**src/rtl/knightrider_monitor_if.sv**
```systemverilog
// LED bus between the Knight Rider sweep generator and its receive-side monitor.
// The generator side drives en/clr/leds; the monitor reports what it recovered.
interface knightrider_monitor_if #(
    parameter int N     = 8,
    parameter int CNT_W = 8
);
    localparam int POS_W = $clog2(N);

    logic             en;
    logic             clr;
    logic [N-1:0]     leds;
    logic [POS_W-1:0] pos;
    logic             pos_valid;
    logic             dir;
    logic             err;
    logic [1:0]       err_code;
    logic [CNT_W-1:0] sweep_cnt;

    modport master (
        output en, clr, leds,
        input  pos, pos_valid, dir, err, err_code, sweep_cnt
    );

    modport slave (
        input  en, clr, leds,
        output pos, pos_valid, dir, err, err_code, sweep_cnt
    );
endinterface

```
**src/rtl/knightrider_monitor.sv**
```systemverilog
// Knight Rider LED bus checker: recovers position/direction from the one-hot
// word, enforces the single-step bounce policy and counts end arrivals.
module knightrider_monitor #(
    parameter int N     = 8,
    parameter int CNT_W = 8
) (
    input  logic                  clk,
    input  logic                  arst,
    knightrider_monitor_if.slave  bus
);
    localparam int POS_W = $clog2(N);
    localparam logic [POS_W-1:0] P_ONE  = POS_W'(1);
    localparam logic [POS_W-1:0] P_LAST = POS_W'(N - 1);
    localparam logic [N-1:0]     L_ONE  = N'(1);
    localparam logic [CNT_W-1:0] C_ONE  = CNT_W'(1);

    typedef enum logic [1:0] {IDLE, SYNC, TRACK, FAULT} state_t;

    state_t           state_q, state_d;
    logic [POS_W-1:0] pos_q, pos_d;
    logic             pos_valid_q, pos_valid_d;
    logic             dir_q, dir_d;
    logic             err_q, err_d;
    logic [1:0]       err_code_q, err_code_d;
    logic [CNT_W-1:0] cnt_q, cnt_d;

    logic [POS_W-1:0] idx;
    logic             onehot;
    logic [POS_W-1:0] exp_pos;
    logic             exp_dir;
    logic             sync_ok;

    always_comb begin
        idx = '0;
        for (int i = 0; i < N; i++) begin
            if (bus.leds[i]) idx = idx | POS_W'(i);
        end
        onehot = (bus.leds != '0) &&
                 ((bus.leds & (bus.leds - L_ONE)) == '0);
    end

    // Bounce policy: the ends force a reversal, elsewhere keep going.
    always_comb begin
        exp_pos = '0;
        exp_dir = dir_q;
        if (pos_q == P_LAST) begin
            exp_pos = P_LAST - P_ONE;
            exp_dir = 1'b0;
        end else if (pos_q == '0) begin
            exp_pos = P_ONE;
            exp_dir = 1'b1;
        end else begin
            exp_pos = dir_q ? pos_q + P_ONE : pos_q - P_ONE;
        end
        sync_ok = ((pos_q != P_LAST) && (idx == pos_q + P_ONE)) ||
                  ((pos_q != '0) && (idx == pos_q - P_ONE));
    end

    always_comb begin
        state_d     = state_q;
        pos_d       = pos_q;
        pos_valid_d = pos_valid_q;
        dir_d       = dir_q;
        err_d       = err_q;
        err_code_d  = err_code_q;
        cnt_d       = cnt_q;
        if (bus.clr) begin
            state_d     = IDLE;
            pos_valid_d = 1'b0;
            err_d       = 1'b0;
            err_code_d  = 2'b00;
            cnt_d       = '0;
        end else if (bus.en) begin
            unique case (state_q)
                IDLE: begin
                    if (onehot) begin
                        pos_d       = idx;
                        pos_valid_d = 1'b1;
                        state_d     = SYNC;
                    end else begin
                        err_d      = 1'b1;
                        err_code_d = 2'b01;
                        state_d    = FAULT;
                    end
                end
                SYNC, TRACK: begin
                    if (!onehot) begin
                        err_d       = 1'b1;
                        err_code_d  = 2'b01;
                        pos_valid_d = 1'b0;
                        state_d     = FAULT;
                    end else if (state_q == SYNC && sync_ok) begin
                        pos_d   = idx;
                        dir_d   = idx > pos_q;
                        state_d = TRACK;
                    end else if (state_q == TRACK && idx == exp_pos) begin
                        pos_d = idx;
                        dir_d = exp_dir;
                        if ((idx == '0 || idx == P_LAST) && cnt_q != '1)
                            cnt_d = cnt_q + C_ONE;
                    end else begin
                        err_d       = 1'b1;
                        err_code_d  = 2'b10;
                        pos_valid_d = 1'b0;
                        state_d     = FAULT;
                    end
                end
                FAULT: begin
                    state_d = FAULT;
                end
                default: state_d = IDLE;
            endcase
        end
    end

    always_ff @(posedge clk or posedge arst) begin
        if (arst) begin
            state_q     <= IDLE;
            pos_q       <= '0;
            pos_valid_q <= 1'b0;
            dir_q       <= 1'b0;
            err_q       <= 1'b0;
            err_code_q  <= 2'b00;
            cnt_q       <= '0;
        end else begin
            state_q     <= state_d;
            pos_q       <= pos_d;
            pos_valid_q <= pos_valid_d;
            dir_q       <= dir_d;
            err_q       <= err_d;
            err_code_q  <= err_code_d;
            cnt_q       <= cnt_d;
        end
    end

    assign bus.pos       = pos_q;
    assign bus.pos_valid = pos_valid_q;
    assign bus.dir       = dir_q;
    assign bus.err       = err_q;
    assign bus.err_code  = err_code_q;
    assign bus.sweep_cnt = cnt_q;
endmodule

```
**src/flat_wrapper.sv**
```systemverilog
// flat-port wrapper written by rule: the top's interface ports become plain ports
module knightrider_monitor_flat 
#(
    parameter int N     = 8,
    parameter int CNT_W = 8
)
  (clk, arst, bus_en, bus_clr, bus_leds, bus_pos, bus_pos_valid, bus_dir, bus_err, bus_err_code, bus_sweep_cnt);
  knightrider_monitor_if #(.N(N), .CNT_W(CNT_W)) bus_i ();
  input  logic clk;
  input  logic arst;
  input wire logic [$bits(bus_i.en)-1:0] bus_en;
  input wire logic [$bits(bus_i.clr)-1:0] bus_clr;
  input wire logic [$bits(bus_i.leds)-1:0] bus_leds;
  output wire logic [$bits(bus_i.pos)-1:0] bus_pos;
  output wire logic [$bits(bus_i.pos_valid)-1:0] bus_pos_valid;
  output wire logic [$bits(bus_i.dir)-1:0] bus_dir;
  output wire logic [$bits(bus_i.err)-1:0] bus_err;
  output wire logic [$bits(bus_i.err_code)-1:0] bus_err_code;
  output wire logic [$bits(bus_i.sweep_cnt)-1:0] bus_sweep_cnt;
  assign bus_i.en = bus_en;
  assign bus_i.clr = bus_clr;
  assign bus_i.leds = bus_leds;
  assign bus_pos = bus_i.pos;
  assign bus_pos_valid = bus_i.pos_valid;
  assign bus_dir = bus_i.dir;
  assign bus_err = bus_i.err;
  assign bus_err_code = bus_i.err_code;
  assign bus_sweep_cnt = bus_i.sweep_cnt;
  knightrider_monitor #(.N(N), .CNT_W(CNT_W)) u_core (.clk(clk), .arst(arst), .bus(bus_i));
endmodule
```
**config.mk**
```make
export PLATFORM = asap7
export DESIGN_NAME = knightrider_monitor_flat
export DESIGN_NICKNAME = d
export VERILOG_FILES = /design/src/rtl/knightrider_monitor_if.sv /design/src/rtl/knightrider_monitor.sv /design/src/flat_wrapper.sv
export SDC_FILE = /design/constraint.sdc
export NUM_CORES = 1
export LEC_CHECK = 0
export ABC_CLOCK_PERIOD_IN_PS = 240
export BUFFER_PORTS_ARGS = -buffer_cell BUFx2_ASAP7_75t_R
export CORE_MARGIN = 2.5
export CORE_UTILIZATION = 52
export CORNER = BC
export CTS_BUF_LIST = BUFx16f_ASAP7_75t_R
export DETAILED_ROUTE_END_ITERATION = 10
export MAX_ROUTING_LAYER = M5
export PLACE_DENSITY_LB_ADDON = 0.3
export RECOVER_POWER = 100
export SLEW_MARGIN = 10
export SYNTH_ARGS = -nofsm -noshare
export SYNTH_HDL_FRONTEND = slang
export SYNTH_SLANG_ARGS = --single-unit
```
**constraint.sdc**
```tcl
# times in ps, capacitances in fF
create_clock -name clk -period 240 [get_ports clk]
set_input_delay 12 -clock clk [delete_from_list [all_inputs] [get_ports clk]]
set_output_delay 12 -clock clk [all_outputs]
set_load 3 [all_outputs]
```
==> impl_metrics.csv <==
group,metric,value,unit
sta,hold_ws,4.56,ps
critical_path,timing.critical_path.slowest_cell_delay,54,ps
yosys,yosysSeqAreaShare,0.295,
placement,placement.setup.worst_slack,-5.31,ps
clock_tree,clock_sinks,18,
sta,setup_repair_after_global_routing_missed_its_margin,"yes",
critical_path,crit_path_start_kind,"flip-flop",
pwr,share_comb_of_total_power,0.221,
critical_path,critical_path_arrival,256,ps
yosys,synth.distinct_cells,34,
critical_path,crit_path_start,"u_core.bus.pos[0]",
sta,finalCriticalPeriod,243,ps
global_route,first_global_vias,1755,
placement,place.port_buffers,27,
sta,setup_ws_post_layout,-2.60,ps
critical_path,reg2regPathDepth,8,
run,cap_violations,0,
layout,layout.cells.most_common_list,"BUFx2 (37), BUFx3 (28), INVx1 (22)",
layout,design.final.nets,277,
sta,tightestPinTransition,111,ps
pwr,switching_share,0.279,
die,placeableCoreArea,40.9,µm²
yosys,syn-mean-instance-area,0.124,µm²
routing,drt_iter0_drc,63,
die,ios,28,
clock_tree,buffer_levels_on_the_longest_clock_path,2,
die,initial_core_util,0.565,
layout,layout.filler_cells,234,
yosys,synth.top_cell.area_share,0.295,
clock_tree,clock_latency,29,ps
routing,dr_total_vias,2002,
critical_path,timing.critical_path.buf_inv,2,
layout,layout-area-overhead-vs-synth,34.4,%
placement,placement.cell_area,29.4,µm²
yosys,synthesis.area,23.1,µm²
pwr,ir_worst_vdd,0.00599,V
layout,post_route_cells_drive_above_1_share,0.409,
die,die_width,11.7,µm
global_route,global_route_wire_length_before_repair,819,µm
worst_hold_path,worstHoldPathType,"input port to flip-flop",
critical_path,crit_path_cell_trace,"INVx4 -> BUFx3 -> AND5x1 -> OR5x1 -> OR3x2 -> AND3x1 -> OR4x1 -> AOI22x1",
critical_path,critical_path.max_fanout,8,
sta,report.final.slew_viol_count,0,
routing,firstDrtPassIters,3,
routing,drt.antenna.violating_nets,0,
yosys,netlist_instances,186,
yosys,synth-seq-cells,18,
sta,timing.final.setup_violations,5,
sta,skew,1.32,ps
critical_path,worstSetupEndpoint,"u_core.bus.pos[1]",
critical_path,critical_path_class,"flip-flop to flip-flop",
critical_path,timing.critical_path.depth,8,
sta,fin_tns_setup,-5.46,ps
die,rows,23,
routing,post_drt_wl_per_cell,1.71,µm
pwr,leakage_power,19.7,nW
clock_tree,h-tree-depth,1,
sta,finalHoldViolations,0,
yosys,asyncSetResetFlopFracSynth,1.00,
critical_path,worst_r2r_startpoint,"u_core.bus.pos[0]",
placement,globalplace.congestion,0.566,
global_route,total_gr_overflow,0,
yosys,synth_warnings,1,
pwr,p_per_area,10100,mW/mm²
critical_path,required,254,ps
clock_tree,cts_hold_buf,0,
global_route,grt_util_all_layers,0.0586,
clock_tree,cts_tree,"done",
layout,final_core_util,0.759,
status,outcome,"complete, but fails checks",
sta,clock.fmax,4120,MHz
layout,number_of_antenna_cells_inserted,0,
clock_tree,cts_made_buffers,3,
placement,placedCellCount,300,
critical_path,cp_slowest_cell,"DFFASRHQNx1",
status,failing_checks,"negative setup slack",
routing,remaining_design_rule_violation_count,0,
pwr,p_clk_frac,0.518,
layout,fin_area,31.0,µm²
placement,hpwl,419,µm
sta,final.period_utilization,1.01,
clock_tree,root_buffer,"BUFx16f",
layout,layout_commonest_cell,"BUFx2",
critical_path,ff_to_ff_setup_slack,-3,ps
routing,total_routed_wirelength,530,µm
yosys,synth-main-ff-cell,"DFFASRHQNx1",
critical_path,cp_top_family,"simple AND/OR/NAND/NOR gates",
critical_path,worstReg2RegEnd,"u_core.bus.pos[1]",
pwr,power.net_switching,0.0872,mW
global_route,grt_start_max_net_pins,19,
die,dieArea,136,µm²
routing,avgViaCountPerCell,6.46,
yosys,post_synth_main_area_contributors,"DFFASRHQNx1 (30%), OR4x1 (7.5%), NOR2x1 (5.3%)",
clock_tree,clkSlewWorstSetupHoldPaths,7,ps
die,die-height,11.7,µm
pwr,internal-power,0.225,mW
pwr,power.sequential.fraction,0.261,
yosys,yosysTopAreaCell,"DFFASRHQNx1",
sta,slew-limit-headroom,0.652,
critical_path,kind_of_end_point_of_the_critical_path,"flip-flop",
layout,layout.cells.non_filler,310,
pwr,totalPowerFinal,0.312,mW
synth_stat cells, types with 6 or more instances:
master and count:
OA21x2 11, OR3x1 7, AO21x1 11, OA211x2 6, OAI21x1 9, BUFx2 10
DFFASRHQNx1 18, OR4x1 17, INVx1 23, NOR2x1 14, AOI21x1 8, AND3x1 8
timing repair:
item	in CTS	in global routing
cloned	1	0
setup endpoints to repair	8	10
pin swaps	4	9
setup buffers	0	5
resized for setup	3	1
registers in the layout, indices dropped and copies added, names as in the netlist:
register / cells
u_core.bus.dir: 1
u_core.bus.err: 1
u_core.bus.err_code: 2
u_core.bus.pos: 3
u_core.bus.pos_valid: 1
u_core.bus.sweep_cnt: 8
u_core.state_q: 2
cell families after synthesis:
family          after synthesis  synth area share
buf+inv                      38             0.100
xor+xnor                      5            0.0354
fa+ha+maj                     1           0.00568
simple gates                 68             0.285
compound gates               55             0.276
flops                        18             0.295
other cells                   1           0.00189
final cells by class:
class	count	area (µm²)	share of cell area
tap	46	1.34	0.0432
timing repair buffer	70	5.88	0.189
tie	18	0.787	0.0254
clock inverter	1	0.0583	0.00188
clock buffer	3	0.962	0.0310
multi-input combinational	130	14.1	0.454
sequential	18	6.82	0.220
inverter	24	1.11	0.0357
metal layers:
layer | global-route usage | up-vias | wire length [µm] | share of wire
M6 | - | 0 | 0 | 0
M4 | 0.0259 | 16 | 71 | 0.13
M3 | 0.0904 | 115 | 260 | 0.49
M2 | 0.0936 | 1064 | 181 | 0.34
M7 | - | - | 0 | 0
M5 | 0.00810 | 0 | 16 | 0.030
M1 | - | 807 | - | -
worst min path at each step:
stage / start / end / slack [ps] / cells past startpoint
after floorplan: bus_en / u_core.state_q[0] / 21 / 2
after global placement: bus_clr / u_core.bus.err / 34 / 2
after detailed placement: bus_clr / u_core.bus.err / 34 / 2
after CTS: bus_clr / u_core.bus.err / 4 / 2
after global routing: bus_clr / u_core.bus.err / 6 / 2
final: bus_clr / u_core.bus.err / 5 / 2
power groups by stage:
stage               Combinational, mW  Clock, mW  Sequential (mW)
floorplan                      0.0490          0           0.0824
global placement               0.0674          0           0.0825
finish                         0.0690      0.162           0.0814
global route                   0.0720      0.166           0.0816
detailed placement             0.0679          0           0.0826
CTS                            0.0684      0.163           0.0814
worst register-to-register path: stages, from the launching register on:
cell,delay (ps)
DFFASRHQNx1,54
INVx4,8
BUFx3,19
AND5x1,17
OR5x1,32
OR3x2,30
AND3x1,15
OR4x1,36
AOI22x1,16
(Power assumes the default switching activity.)
